File: config.mk
export PLATFORM = asap7
export DESIGN_NAME = uart_receiver_flat
export DESIGN_NICKNAME = d
export VERILOG_FILES = /design/src/rtl/uart_pkg.sv /design/src/rtl/uart_receiver_if.sv /design/src/rtl/uart_sync2.sv /design/src/rtl/uart_receiver.sv /design/src/flat_wrapper.sv
export SDC_FILE = /design/constraint.sdc
export NUM_CORES = 1
export LEC_CHECK = 0
export ABC_AREA = 1
export BUFFER_PORTS_ARGS = -buffer_cell BUFx2_ASAP7_75t_R
export CAP_MARGIN = 20
export CORE_ASPECT_RATIO = 1.2
export CORE_MARGIN = 0.5
export CORE_UTILIZATION = 49
export CORNER = BC
export DETAILED_ROUTE_END_ITERATION = 8
export PLACE_DENSITY_LB_ADDON = 0.2
export SYNTH_ARGS = -nofsm -noshare
export SYNTH_HDL_FRONTEND = slang
export SYNTH_SLANG_ARGS = --single-unit
File: constraint.sdc
# times in ps, capacitances in fF
create_clock -name clk -period 262 [get_ports clk]
set_input_delay 26.2 -clock clk [delete_from_list [all_inputs] [get_ports clk]]
set_output_delay 26.2 -clock clk [all_outputs]
set_load 0.5 [all_outputs]
File: src/rtl/uart_pkg.sv
// rtl/uart_pkg.sv - shared UART state encoding, frame width and bit-time helper
package uart_pkg;

  typedef enum logic [1:0] {
    ST_IDLE  = 2'd0,
    ST_START = 2'd1,
    ST_DATA  = 2'd2,
    ST_STOP  = 2'd3
  } uart_state_e;

  localparam int UART_DATA_BITS = 8;

  // Clock cycles per line bit; transmitter and receiver must agree on this.
  function automatic int calc_bit_time(input int clock_freq, input int baud_rate);
    return clock_freq / baud_rate;
  endfunction

endpackage

File: src/rtl/uart_receiver_if.sv
// rtl/uart_receiver_if.sv - received-byte handshake and status bundle
interface uart_receiver_if;
  import uart_pkg::*;

  logic [UART_DATA_BITS-1:0] o_data;
  logic                      o_data_valid;
  logic                      i_data_ready;
  logic                      o_frame_err;
  logic                      o_overrun;
  logic                      o_busy;

  modport master (
    output o_data, o_data_valid, o_frame_err, o_overrun, o_busy,
    input  i_data_ready
  );

  modport slave (
    input  o_data, o_data_valid, o_frame_err, o_overrun, o_busy,
    output i_data_ready
  );

endinterface

File: src/rtl/uart_sync2.sv
// rtl/uart_sync2.sv - two-flop synchroniser for an idle-high asynchronous input
module uart_sync2 (
  input  logic clk,
  input  logic rst_n,
  input  logic i_async,
  output logic o_sync
);

  logic r_meta;
  logic r_sync;

  always_ff @(posedge clk) begin
    if (!rst_n) begin
      r_meta <= 1'b1;
      r_sync <= 1'b1;
    end else begin
      r_meta <= i_async;
      r_sync <= r_meta;
    end
  end

  assign o_sync = r_sync;

endmodule

File: src/rtl/uart_receiver.sv
// rtl/uart_receiver.sv - 8N1 UART receiver with mid-bit sampling and one-entry holding register
module uart_receiver #(
  parameter int BAUD_RATE  = 9600,
  parameter int CLOCK_FREQ = 50000000
) (
  input  logic            clk,
  input  logic            rst_n,
  input  logic            i_rx,
  uart_receiver_if.master rx_if
);
  import uart_pkg::*;

  localparam int          BIT_TIME  = calc_bit_time(CLOCK_FREQ, BAUD_RATE);
  localparam int          HALF_BIT  = BIT_TIME / 2;
  localparam logic [15:0] BIT_LAST  = 16'(BIT_TIME - 1);
  localparam logic [15:0] HALF_LAST = 16'(HALF_BIT - 1);
  localparam logic [2:0]  IDX_LAST  = 3'(UART_DATA_BITS - 1);

  logic                      w_rx_s;
  logic                      r_rx_prev;
  uart_state_e               r_state;
  uart_state_e               w_state_next;
  logic [15:0]               r_clk_cnt;
  logic [15:0]               w_clk_cnt_next;
  logic [2:0]                r_bit_idx;
  logic [2:0]                w_bit_idx_next;
  logic [UART_DATA_BITS-1:0] r_shift;
  logic [UART_DATA_BITS-1:0] w_shift_next;
  logic                      w_stop_sample;

  logic [UART_DATA_BITS-1:0] r_data;
  logic                      r_data_valid;
  logic                      r_frame_err;
  logic                      r_overrun;
  logic                      w_handshake;
  logic                      w_stop_ok;
  logic                      w_stop_bad;

  uart_sync2 u_sync (
    .clk     (clk),
    .rst_n   (rst_n),
    .i_async (i_rx),
    .o_sync  (w_rx_s)
  );

  always_ff @(posedge clk) begin
    if (!rst_n) begin
      r_rx_prev <= 1'b1;
      r_state   <= ST_IDLE;
      r_clk_cnt <= '0;
      r_bit_idx <= '0;
      r_shift   <= '0;
    end else begin
      r_rx_prev <= w_rx_s;
      r_state   <= w_state_next;
      r_clk_cnt <= w_clk_cnt_next;
      r_bit_idx <= w_bit_idx_next;
      r_shift   <= w_shift_next;
    end
  end

  always_comb begin
    w_state_next   = r_state;
    w_clk_cnt_next = r_clk_cnt + 16'd1;
    w_bit_idx_next = r_bit_idx;
    w_shift_next   = r_shift;
    w_stop_sample  = 1'b0;
    case (r_state)
      ST_IDLE: begin
        w_clk_cnt_next = '0;
        // Edge-triggered so a held-low line (break) cannot start frames.
        if (r_rx_prev && !w_rx_s) begin
          w_state_next = ST_START;
        end
      end
      ST_START: begin
        if (r_clk_cnt == HALF_LAST) begin
          w_clk_cnt_next = '0;
          w_bit_idx_next = '0;
          w_state_next   = w_rx_s ? ST_IDLE : ST_DATA;
        end
      end
      ST_DATA: begin
        if (r_clk_cnt == BIT_LAST) begin
          w_clk_cnt_next          = '0;
          w_shift_next[r_bit_idx] = w_rx_s;
          w_bit_idx_next          = r_bit_idx + 3'd1;
          if (r_bit_idx == IDX_LAST) begin
            w_state_next = ST_STOP;
          end
        end
      end
      ST_STOP: begin
        if (r_clk_cnt == BIT_LAST) begin
          w_clk_cnt_next = '0;
          w_stop_sample  = 1'b1;
          w_state_next   = ST_IDLE;
        end
      end
      default: w_state_next = ST_IDLE;
    endcase
  end

  assign w_handshake = r_data_valid & rx_if.i_data_ready;
  assign w_stop_ok   = w_stop_sample & w_rx_s;
  assign w_stop_bad  = w_stop_sample & ~w_rx_s;

  // A same-cycle handshake frees the slot, so the new byte replaces the old one.
  always_ff @(posedge clk) begin
    if (!rst_n) begin
      r_data       <= '0;
      r_data_valid <= 1'b0;
      r_frame_err  <= 1'b0;
      r_overrun    <= 1'b0;
    end else begin
      r_frame_err <= w_stop_bad;
      r_overrun   <= w_stop_ok & r_data_valid & ~rx_if.i_data_ready;
      if (w_stop_ok && (!r_data_valid || w_handshake)) begin
        r_data       <= r_shift;
        r_data_valid <= 1'b1;
      end else if (w_handshake) begin
        r_data_valid <= 1'b0;
      end
    end
  end

  assign rx_if.o_data       = r_data;
  assign rx_if.o_data_valid = r_data_valid;
  assign rx_if.o_frame_err  = r_frame_err;
  assign rx_if.o_overrun    = r_overrun;
  assign rx_if.o_busy       = (r_state != ST_IDLE);

endmodule
File: src/flat_wrapper.sv
// flat-port wrapper written by rule: the top's interface ports become plain ports
module uart_receiver_flat import uart_pkg::*;
#(
  parameter int BAUD_RATE  = 9600,
  parameter int CLOCK_FREQ = 50000000
)
  (clk, rst_n, i_rx, rx_if_o_data, rx_if_o_data_valid, rx_if_o_frame_err, rx_if_o_overrun, rx_if_o_busy, rx_if_i_data_ready);
  uart_receiver_if rx_if_i ();
  input  logic clk;
  input  logic rst_n;
  input  logic i_rx;
  output wire logic [$bits(rx_if_i.o_data)-1:0] rx_if_o_data;
  output wire logic [$bits(rx_if_i.o_data_valid)-1:0] rx_if_o_data_valid;
  output wire logic [$bits(rx_if_i.o_frame_err)-1:0] rx_if_o_frame_err;
  output wire logic [$bits(rx_if_i.o_overrun)-1:0] rx_if_o_overrun;
  output wire logic [$bits(rx_if_i.o_busy)-1:0] rx_if_o_busy;
  input wire logic [$bits(rx_if_i.i_data_ready)-1:0] rx_if_i_data_ready;
  assign rx_if_o_data = rx_if_i.o_data;
  assign rx_if_o_data_valid = rx_if_i.o_data_valid;
  assign rx_if_o_frame_err = rx_if_i.o_frame_err;
  assign rx_if_o_overrun = rx_if_i.o_overrun;
  assign rx_if_o_busy = rx_if_i.o_busy;
  assign rx_if_i.i_data_ready = rx_if_i_data_ready;
  uart_receiver #(.BAUD_RATE(BAUD_RATE), .CLOCK_FREQ(CLOCK_FREQ)) u_core (.clk(clk), .rst_n(rst_n), .i_rx(i_rx), .rx_if(rx_if_i));
endmodule
==> run metrics, run 1 <==
vias post-DR around 2,000; Worst Path Required a little under 300 ps; worst flop-to-flop path startpoint u_core.r_clk_cnt[8]; Bufs and invs on worst path 2; Seq/Total Area, Yosys 0.328; final period utilization 0.827; Slew HR 0.764; Max VDD drop 2.53 mV; Crit. Startpoint u_core.r_clk_cnt[8]; clock skew ~4 ps; Max-Cap Viols 0; CP Depth 9; vias in the first global route around 2,000; Gate Count Post-Synth approximately 290; yosys warns 1; post-place setup slack roughly 48 ps; Top FF cell, synth DFFHQNx1; final worst slack about 45 ps; RD Place Congestion 0.513; Net Count, Synth a little under 300; first-pass GRT wire length approximately 850 um; IO Pins 16; setup TNS 0 ps; HPWL after DPL between 300 and 400 um; Critical Path Start Type flip-flop; number of diodes 0; Netlist cell types 31; Worst-Skew Late Latency 40 ps; Die W 9.06 um; area grow syn2layout 6.30%; Power Dens Cells 10,200 nW/um2; DRC violations left 0; Post-Syn Area per Cell 0.131 um2; GR Util All Layers 0.0690; worst reg2reg setup slack ~45 ps; RSZ-0062 raised after global routing no; HP Class in -> reg; critical path type reg -> reg; r2r endpoint u_core.r_clk_cnt[7]; largest net degree at the start of global routing 24; Most Frequent Cell on Critical Path NOR2x2; FFs w/ async S/R, synth 0; CTS tree built; Initial Util 0.506; Final Setup Violations 0; routed wire length roughly 460 um; Yosys reg bits 43; crit path max fanout 13; CP peak stage delay roughly 57 ps; CP Cell Sequence NAND2x2 -> NOR2x2 -> INVx3 -> NOR2x2 -> AOI21x1 -> NOR2x2 -> NOR2x2 -> INVx1 -> NOR3x1; reg2reg path depth 9; min cycle time layout between 200 and 250 ps; slowest cell on the critical path DFFHQNx1; Max Freq around 4.6 GHz; setup bufs post-CTS 0; nets roughly 310; hold_ws about 4.8 ps; Largest delay share family, worst path simple AND/OR/NAND/NOR gates; WP data arrival ~250 ps; Fill cells a little over 400; area of the die 96.7 um2; clk slew on worst S/H paths 28 ps; Final ANT Viol Nets 0; status finished, final reports clean; htree depth 2; Max Root-Sink Buffers 2; Die Y between 10 and 15 um; Clock Sinks 43; Leak 0.0241 uW; # rows 35; crit path capture u_core.r_clk_cnt[7]; actual slew at the worst max-slew pin approximately 76 ps; DR iter-0 viols 17; Design Power just over 400 uW; crit end category flip-flop; Num CTS Buffers 5; total core area 75.5 um2; max-slew violations 0; Fin. Hold Viols 0; drt first pass iters 2; via density per instance ~5.4; gr ovfl total 0; share of cells above drive strength 1 0.322; Cell Area, Synth between 30 and 40 um2; Port Buffers 15; DR WL/cell around 1.2 um; Root Driver BUFx2
power breakdown:
| group | switching [uW] | leakage [uW] | internal (uW) | total [uW] |
|---|---|---|---|---|
| Clock | 79.1 | 0.000310 | 33.0 | 112 |
| Combinational | 30.3 | 0.0168 | 16.3 | 46.6 |
| Sequential | 5.78 | 0.00700 | 250 | 256 |
| Total | 115 | 0.0241 | 299 | 415 |
state kept, by name, summed over array words and instances, names as in the netlist:
name	flops
u_core.r_clk_cnt	16
u_core.r_shift	8
u_core.rx_if.o_data	8
u_core.r_bit_idx	3
u_core.r_state	2
u_core.r_rx_prev	1
u_core.rx_if.o_data_valid	1
u_core.rx_if.o_frame_err	1
u_core.rx_if.o_overrun	1
u_core.u_sync.o_sync	1
u_core.u_sync.r_meta	1
kinds of logic after synthesis:
| kind of cell | share of synthesized area |
|---|---|
| and+or+nand+nor | 0.428 |
| xor gates and xnor gates | 0.0336 |
| AOI/OAI and AO/OA | 0.113 |
| DFF | 0.328 |
| buffers and inverters | 0.0981 |
what timing repair did:
action                                 CTS  global route
gates resized for setup                  0             0
hold buffers                             1             0
endpoints found under the hold margin    1             0
per-stage QoR:
step / instance area [um2] / util / cells
after global placement: 40.0 / 0.530 / 366
after CTS: 40.6 / 0.538 / 374
after floorplan: 38.2 / - / 292
after global routing: 40.6 / 0.538 / 374
after detailed placement: 40.0 / 0.530 / 366
final: 40.6 / 0.538 / 374
metal layers:
layer	track usage	wire length (um)
M7	0	0
M6	0	0
M5	0.0205	10
M4	0.0176	15
M3	0.152	251
M2	0.143	185
worst min-delay path by stage:
| stage | from | to | slack (ps) | depth (start not counted) |
|---|---|---|---|---|
| 4_1_cts | rx_if_i_data_ready | u_core.rx_if.o_overrun | 4 | 3 |
| 5_1_grt | rx_if_i_data_ready | u_core.rx_if.o_overrun | 3 | 3 |
| 3_3_place_gp | u_core.u_sync.r_meta | u_core.u_sync.o_sync | 31 | 1 |
| 6_report | rx_if_i_data_ready | u_core.rx_if.o_overrun | 5 | 3 |
| 3_5_place_dp | u_core.u_sync.r_meta | u_core.u_sync.o_sync | 31 | 1 |
| 2_1_floorplan | u_core.u_sync.r_meta | u_core.u_sync.o_sync | 30 | 1 |
final cells by class:
type                            instances  area (um2)  area share
Multi-Input combinational cell        188        21.9       0.540
Sequential cell                        43        12.5       0.309
Inverter                               48        2.26      0.0556
Tap cell                               70        2.04      0.0503
Timing Repair Buffer                   18        1.34      0.0330
Clock buffer                            6       0.437      0.0108
Clock inverter                          1      0.0729     0.00179
synthesized netlist by cell type (2+ instances only):
library cell	n	share of area
AOI21x1	8	0.024
AND3x4	3	0.016
INVx1	40	0.046
XOR2x2	6	0.025
NOR2x2	12	0.046
NAND2x2	2	0.0076
OR2x2	2	0.0046
DFFHQNx1	43	0.33
OAI21x1	23	0.070
AND2x4	2	0.0076
BUFx6f	5	0.019
AND2x2	26	0.060
NOR2x1	44	0.10
NOR3x2	3	0.023
BUFx2	2	0.0038
NAND2x1	18	0.041
XNOR2x2	2	0.0084
AND3x1	6	0.014
INVx3	3	0.0057
BUFx4f	2	0.0061
OA21x2	3	0.0080
BUFx3	3	0.0069
AO21x1	3	0.0069
NAND3x1	18	0.076
INVx2	5	0.0076
NAND3x2	3	0.023
placed cells by master, fill, tap and decap left out, types with 4 or more instances in the layout:
cell	n
OAI21x1	23
AND2x2	26
INVx1	40
BUFx2	22
AND3x1	6
XOR2x2	6
AOI21x1	8
NOR2x2	12
DFFHQNx1	43
INVx2	5
NOR2x1	44
NAND2x1	18
NAND3x1	18
INVx3	4
worst min-delay path, stage by stage:
cell and delay (ps):
BUFx2 10, NOR2x1 9, AND3x1 13
Power figures use the tool's default switching activity.
==> run 2, diff against run 1 <==
==> constraint.sdc (replaced) <==
# times in ps, capacitances in fF
create_clock -name clk -period 180 [get_ports clk]
set_input_delay 18 -clock clk [delete_from_list [all_inputs] [get_ports clk]]
set_output_delay 18 -clock clk [all_outputs]
set_load 0.5 [all_outputs]
==> run 2 against run 1 <==
The flow now finishes with violations (negative setup slack). Power increased by 65%. Register-to-register slack got worse by 57 ps. Combinational power increased by 110%. Worst setup slack got worse by 57 ps. First-iteration DRC count decreased by 35%. Core utilization increased by 8.9 points. Sequential cell count unchanged. Sequential power increased by 45%. Clock skew decreased by 0.45 ps. Via count increased by 13%. Sequential share of layout area decreased by 4.2 points. Largest cell class unchanged. Highest routed layer unchanged.
==> run metrics, run 2 (synthesis gave the netlist of run 1 again) <==
status finished, violations left; failing checks negative setup slack; Leak around 0.034 uW; RD Place Congestion roughly 0.5; Die Y ~11 um; Root Driver BUFx2; final worst slack -11.7 ps; Largest delay share family, worst path simple AND/OR/NAND/NOR gates; Worst-Skew Late Latency around 40 ps; Max Freq 5.22 GHz; commonest non-fill, non-tap cells in the layout BUFx3, NOR2x1, INVx1; DR WL/cell 1.19 um; via density per instance between 5 and 6; area occupied by multi-input gates roughly 22 um2; vias in the first global route roughly 2,400; largest register by flop count u_core.r_clk_cnt; drt first pass iters 2; Final Setup Violations 30; DRC violations left 0; clk slew on worst S/H paths approximately 30 ps; Port Buffers 15; Power Dens Cells between 10,000 and 15,000 nW/um2; Max Root-Sink Buffers 2; HP Class in -> reg; Clock Sinks 43; setup TNS -131 ps; first-pass GRT wire length ~960 um; htree depth 2; routed wire length approximately 520 um; Critical Path Start Type flip-flop; Max-Cap Viols 0; largest net degree at the start of global routing 24; total core area approximately 76 um2; Fin. Hold Viols 0; CP peak stage delay between 40 and 50 ps; Die W just over 9 um; WP data arrival between 200 and 250 ps; area of the die between 90 and 100 um2; commonest non-fill, non-tap cell in the layout BUFx3; gr ovfl total 0; Max VDD drop approximately 3.7 mV; Fill cells slightly above 400; CP Cell Sequence NAND2x1 -> NOR2x2 -> INVx3 -> NOR2x2 -> AOI21x1 -> NOR2x2 -> NOR2x2 -> BUFx6f -> BUFx6f -> AND2x2; HPWL after DPL around 440 um; slowest cell on the critical path DFFHQNx1; clock skew around 3.6 ps; # rows 35; Sequential Area ~13 um2; nets approximately 370; Initial Util 0.506; Num CTS Buffers 5; final period utilization 1.07; RSZ-0062 raised after global routing yes; crit path max fanout 4; Largest register FFs 16; CTS tree built; min cycle time layout about 190 ps; Most Frequent Cell on Critical Path NOR2x2; number of diodes 0; GR Util All Layers 0.0772; vias post-DR roughly 2,300; Worst Path Required approximately 210 ps; DR iter-0 viols 11; Final ANT Viol Nets 0; crit end category flip-flop; share of cells above drive strength 1 0.468; area grow syn2layout 23.9%; IO Pins 16; Bufs and invs on worst path 3; actual slew at the worst max-slew pin ~81 ps; Design Power ~680 uW; critical path type reg -> reg; Slew HR 0.746; max-slew violations 0
[run 2: final timing paths]
kind | from | end | slack (ps) | cells after the start
setup / recovery | u_core.r_clk_cnt[15] | u_core.r_clk_cnt[0] | -12 | 10
hold reg to reg | u_core.u_sync.r_meta | u_core.u_sync.o_sync | 32 | 1
hold / removal | rst_n | u_core.r_state[1] | 4 | 3
setup reg to reg | u_core.r_clk_cnt[15] | u_core.r_clk_cnt[0] | -12 | 10
[run 2: worst min-delay path, cell delays in order]
cell and delay, ps:
BUFx2 11, INVx1 18, AOI21x1 9
[run 2: area by class of cell]
type / instances / area share
well taps: 70 / 0.0431
clock buffers: 7 / 0.0151
repair buffers: 83 / 0.154
inverters: 48 / 0.0487
multi-input cells: 188 / 0.471
flip-flops and latches: 43 / 0.266
clock inverters: 1 / 0.00154
[run 2: repair_timing]
item / CTS / global route
pin swaps: 17 / 10
hold endpoints to repair: 3 / 0
hold buffers: 3 / 0
endpoints found under the setup margin: 34 / 39
gates resized for setup: 4 / 6
setup buffers: 7 / 5
[run 2: through the flow]
| stage | setup WS [ps] | instances | cell area (um2) | utilization | hold WS, ps |
|---|---|---|---|---|---|
| after CTS | -11.8 | 437 | 47.0 | 0.622 | 3.91 |
| after floorplan | -12.0 | 292 | 38.3 | - | 23.2 |
| after global placement | -7.83 | 419 | 45.0 | 0.596 | 30.7 |
| after global routing | -18.4 | 440 | 47.3 | 0.627 | 3.68 |
| after detailed placement | -9.99 | 419 | 45.0 | 0.596 | 31.2 |
| final | -11.7 | 440 | 47.3 | 0.627 | 3.68 |
[run 2: layer usage]
metal / wire (um) / global-route usage
M2: 188 / 0.145
M3: 308 / 0.187
M4: 18 / 0.0163
M5: 9 / 0.0196
M6: 0 / 0
M7: 0 / 0
[run 2: power by group]
group	internal (uW)	total, uW	switching, uW	leakage, uW
clock network	92.1	214	122	0.000582
registers	365	371	6.35	0.00722
logic	44.6	98.7	54.1	0.0264
==> run 3, diff against run 2 <==
--- a/config.mk
+++ b/config.mk
@@ -5,7 +5,6 @@
 export SDC_FILE = /design/constraint.sdc
 export NUM_CORES = 1
 export LEC_CHECK = 0
-export ABC_AREA = 1
 export BUFFER_PORTS_ARGS = -buffer_cell BUFx2_ASAP7_75t_R
 export CAP_MARGIN = 20
 export CORE_ASPECT_RATIO = 1.2
@@ -14,6 +13,7 @@
 export CORNER = BC
 export DETAILED_ROUTE_END_ITERATION = 8
 export PLACE_DENSITY_LB_ADDON = 0.2
+export REMOVE_ABC_BUFFERS = 1
 export SYNTH_ARGS = -nofsm -noshare
 export SYNTH_HDL_FRONTEND = slang
 export SYNTH_SLANG_ARGS = --single-unit
==> run 3 against run 2 <==
Via count shrank 13%. The run still ends with negative setup slack unresolved. Clock power is essentially flat. Hold slack is essentially flat. Global-route usage grew 0.52 points. Critical path type unchanged. Wire length shrank 16%.
==> run metrics, run 3 <==
CTS tree built; Critical Path Start Type flip-flop; worst flop-to-flop path startpoint u_core.r_clk_cnt[0]; final period utilization 1.07; Post-Syn Area per Cell 0.129 um2; RD Place Congestion ~0.52; first-pass GRT wire length approximately 770 um; clock skew between 3 and 4 ps; Fin. Hold Viols 0; Synth area leaders DFFHQNx1, NAND2x1, AND3x1; Num CTS Buffers 5; routed wire length 442 um; Design Power 587 uW; Max Root-Sink Buffers 2; Die Y between 9 and 10 um; Clock Sinks 43; vias post-DR around 2,000; Crit. Startpoint u_core.r_clk_cnt[0]; min cycle time layout between 150 and 200 ps; Yosys reg bits 43; commonest non-fill, non-tap cell in the layout DFFHQNx1; RSZ-0062 raised after global routing yes; failing checks negative setup slack; vias in the first global route 1,892; Top FF cell, synth DFFHQNx1; DR iter-0 viols 26; Finished Cell Area approximately 35 um2; crit path max fanout 3; FFs w/ async S/R, synth 0; share of cells above drive strength 1 0.367; area share of the largest cell type after synthesis 0.443; DRC violations left 0; GR Util All Layers 0.0823; Initial Util 0.510; Max-Cap Viols 0; Power Dens Cells 16,700 nW/um2; final worst slack -12.1 ps; htree depth 2; HP Class in -> reg; top-count cell post-synth DFFHQNx1; post-place setup slack -25.0 ps; Die W just under 8 um; Yosys top cell by area DFFHQNx1; # rows 30; drt first pass iters 2; number of diodes 0; DR WL/cell approximately 1.3 um; routed length on M2 between 150 and 200 um; HPWL after DPL 323 um; Root Driver BUFx2; yosys warns 1; commonest non-fill, non-tap cells in the layout DFFHQNx1, BUFx3, INVx1; largest register by flop count u_core.r_clk_cnt; actual slew at the worst max-slew pin about 46 ps; crit end category flip-flop; Cell Area, Synth around 28 um2; Max VDD drop ~4.1 mV; Port Buffers 15; clk slew on worst S/H paths ~29 ps; critical path type reg -> reg; Fill cells between 200 and 300; Netlist cell types 27; Seq/Total Area, Yosys 0.443; gr ovfl total 0; status finished, violations left; area grow syn2layout 23.9%; Placed Area about 34 um2; M3 wire length approximately 240 um; largest net degree at the start of global routing 23; Routed M4 length 22 um; Hold Crit Start rst_n; Largest register FFs 16; Final Setup Violations 32; total core area between 50 and 60 um2; Max Freq 5.20 GHz; Gate Count Post-Synth 219; Worst Path Required 213 ps; max-slew violations 0; Synth top cells by count DFFHQNx1, INVx1, NAND2x1; Worst-Skew Late Latency ~40 ps; Slew HR 0.856; area of the die around 74 um2; Leak approximately 0.025 uW; nets 278; Final ANT Viol Nets 0; IO Pins 16; via density per instance approximately 6; WP data arrival between 200 and 250 ps
## run 3: routing by layer
layer  global-route usage  share of wire
M6                      0              0
M4                 0.0195          0.050
M2                  0.181           0.39
M7                      0              0
M3                  0.173           0.53
M5                 0.0251          0.023
## run 3: layout make-up
cell class,instances,area [um2],area share
multi-input combinational,138,13.9,0.395
sequential,43,12.5,0.357
timing repair buffer,58,4.93,0.140
tap,60,1.75,0.0499
inverter,28,1.22,0.0349
clock buffer,7,0.714,0.0204
clock inverter,1,0.0729,0.00208
## run 3: worst paths after layout
path	endpoint	slack (ps)	cells past startpoint
worst min register to register	u_core.u_sync.o_sync	32	1
worst min-delay path	u_core.r_bit_idx[2]	4	3
worst max-delay path	u_core.r_clk_cnt[15]	-12	5
worst max register to register	u_core.r_clk_cnt[15]	-12	5
## run 3: power breakdown
part	switching (uW)	internal, uW	total [uW]
logic	9.27	7.30	16.6
registers	0.761	359	360
clock network	119	91.9	211
total	129	458	587
## run 3: critical path: stages, from the launching register on
cell and delay, ps:
DFFHQNx1 41, OR5x1 38, OR5x1 33, OR5x1 32
XOR2x2 26, AND2x4 13
## run 3: cells by family (layout without fill, tap and decap cells)
| kind of cell | after synthesis | in the layout | share of synthesized area |
|---|---|---|---|
| flip-flops | 43 | 43 | 0.443 |
| buffers and inverters | 38 | 94 | 0.0736 |
| AO/OA/AOI/OAI | 33 | 33 | 0.133 |
| AND/OR/NAND/NOR | 102 | 102 | 0.333 |
| XOR/XNOR | 3 | 3 | 0.0170 |
## run 3: repair_timing
action                     4_1_cts  5_1_grt
hold buffers                     2        1
setup buffers                    2        0
gates cloned                     1        0
pin swaps                        8        5
hold endpoints to repair         3        1
resized for setup                0        2
setup endpoints to repair       32       38
## run 3: through the flow
stage | cells | utilization | setup TNS, ps | hold WS (ps)
global placement | 321 | 0.606 | -197 | 30.7
global route | 335 | 0.632 | -422 | 3.01
CTS | 334 | 0.627 | -232 | 0.416
floorplan | 209 | - | -896 | 12.8
finish | 335 | 0.632 | -202 | 3.68
detailed placement | 321 | 0.606 | -227 | 30.9
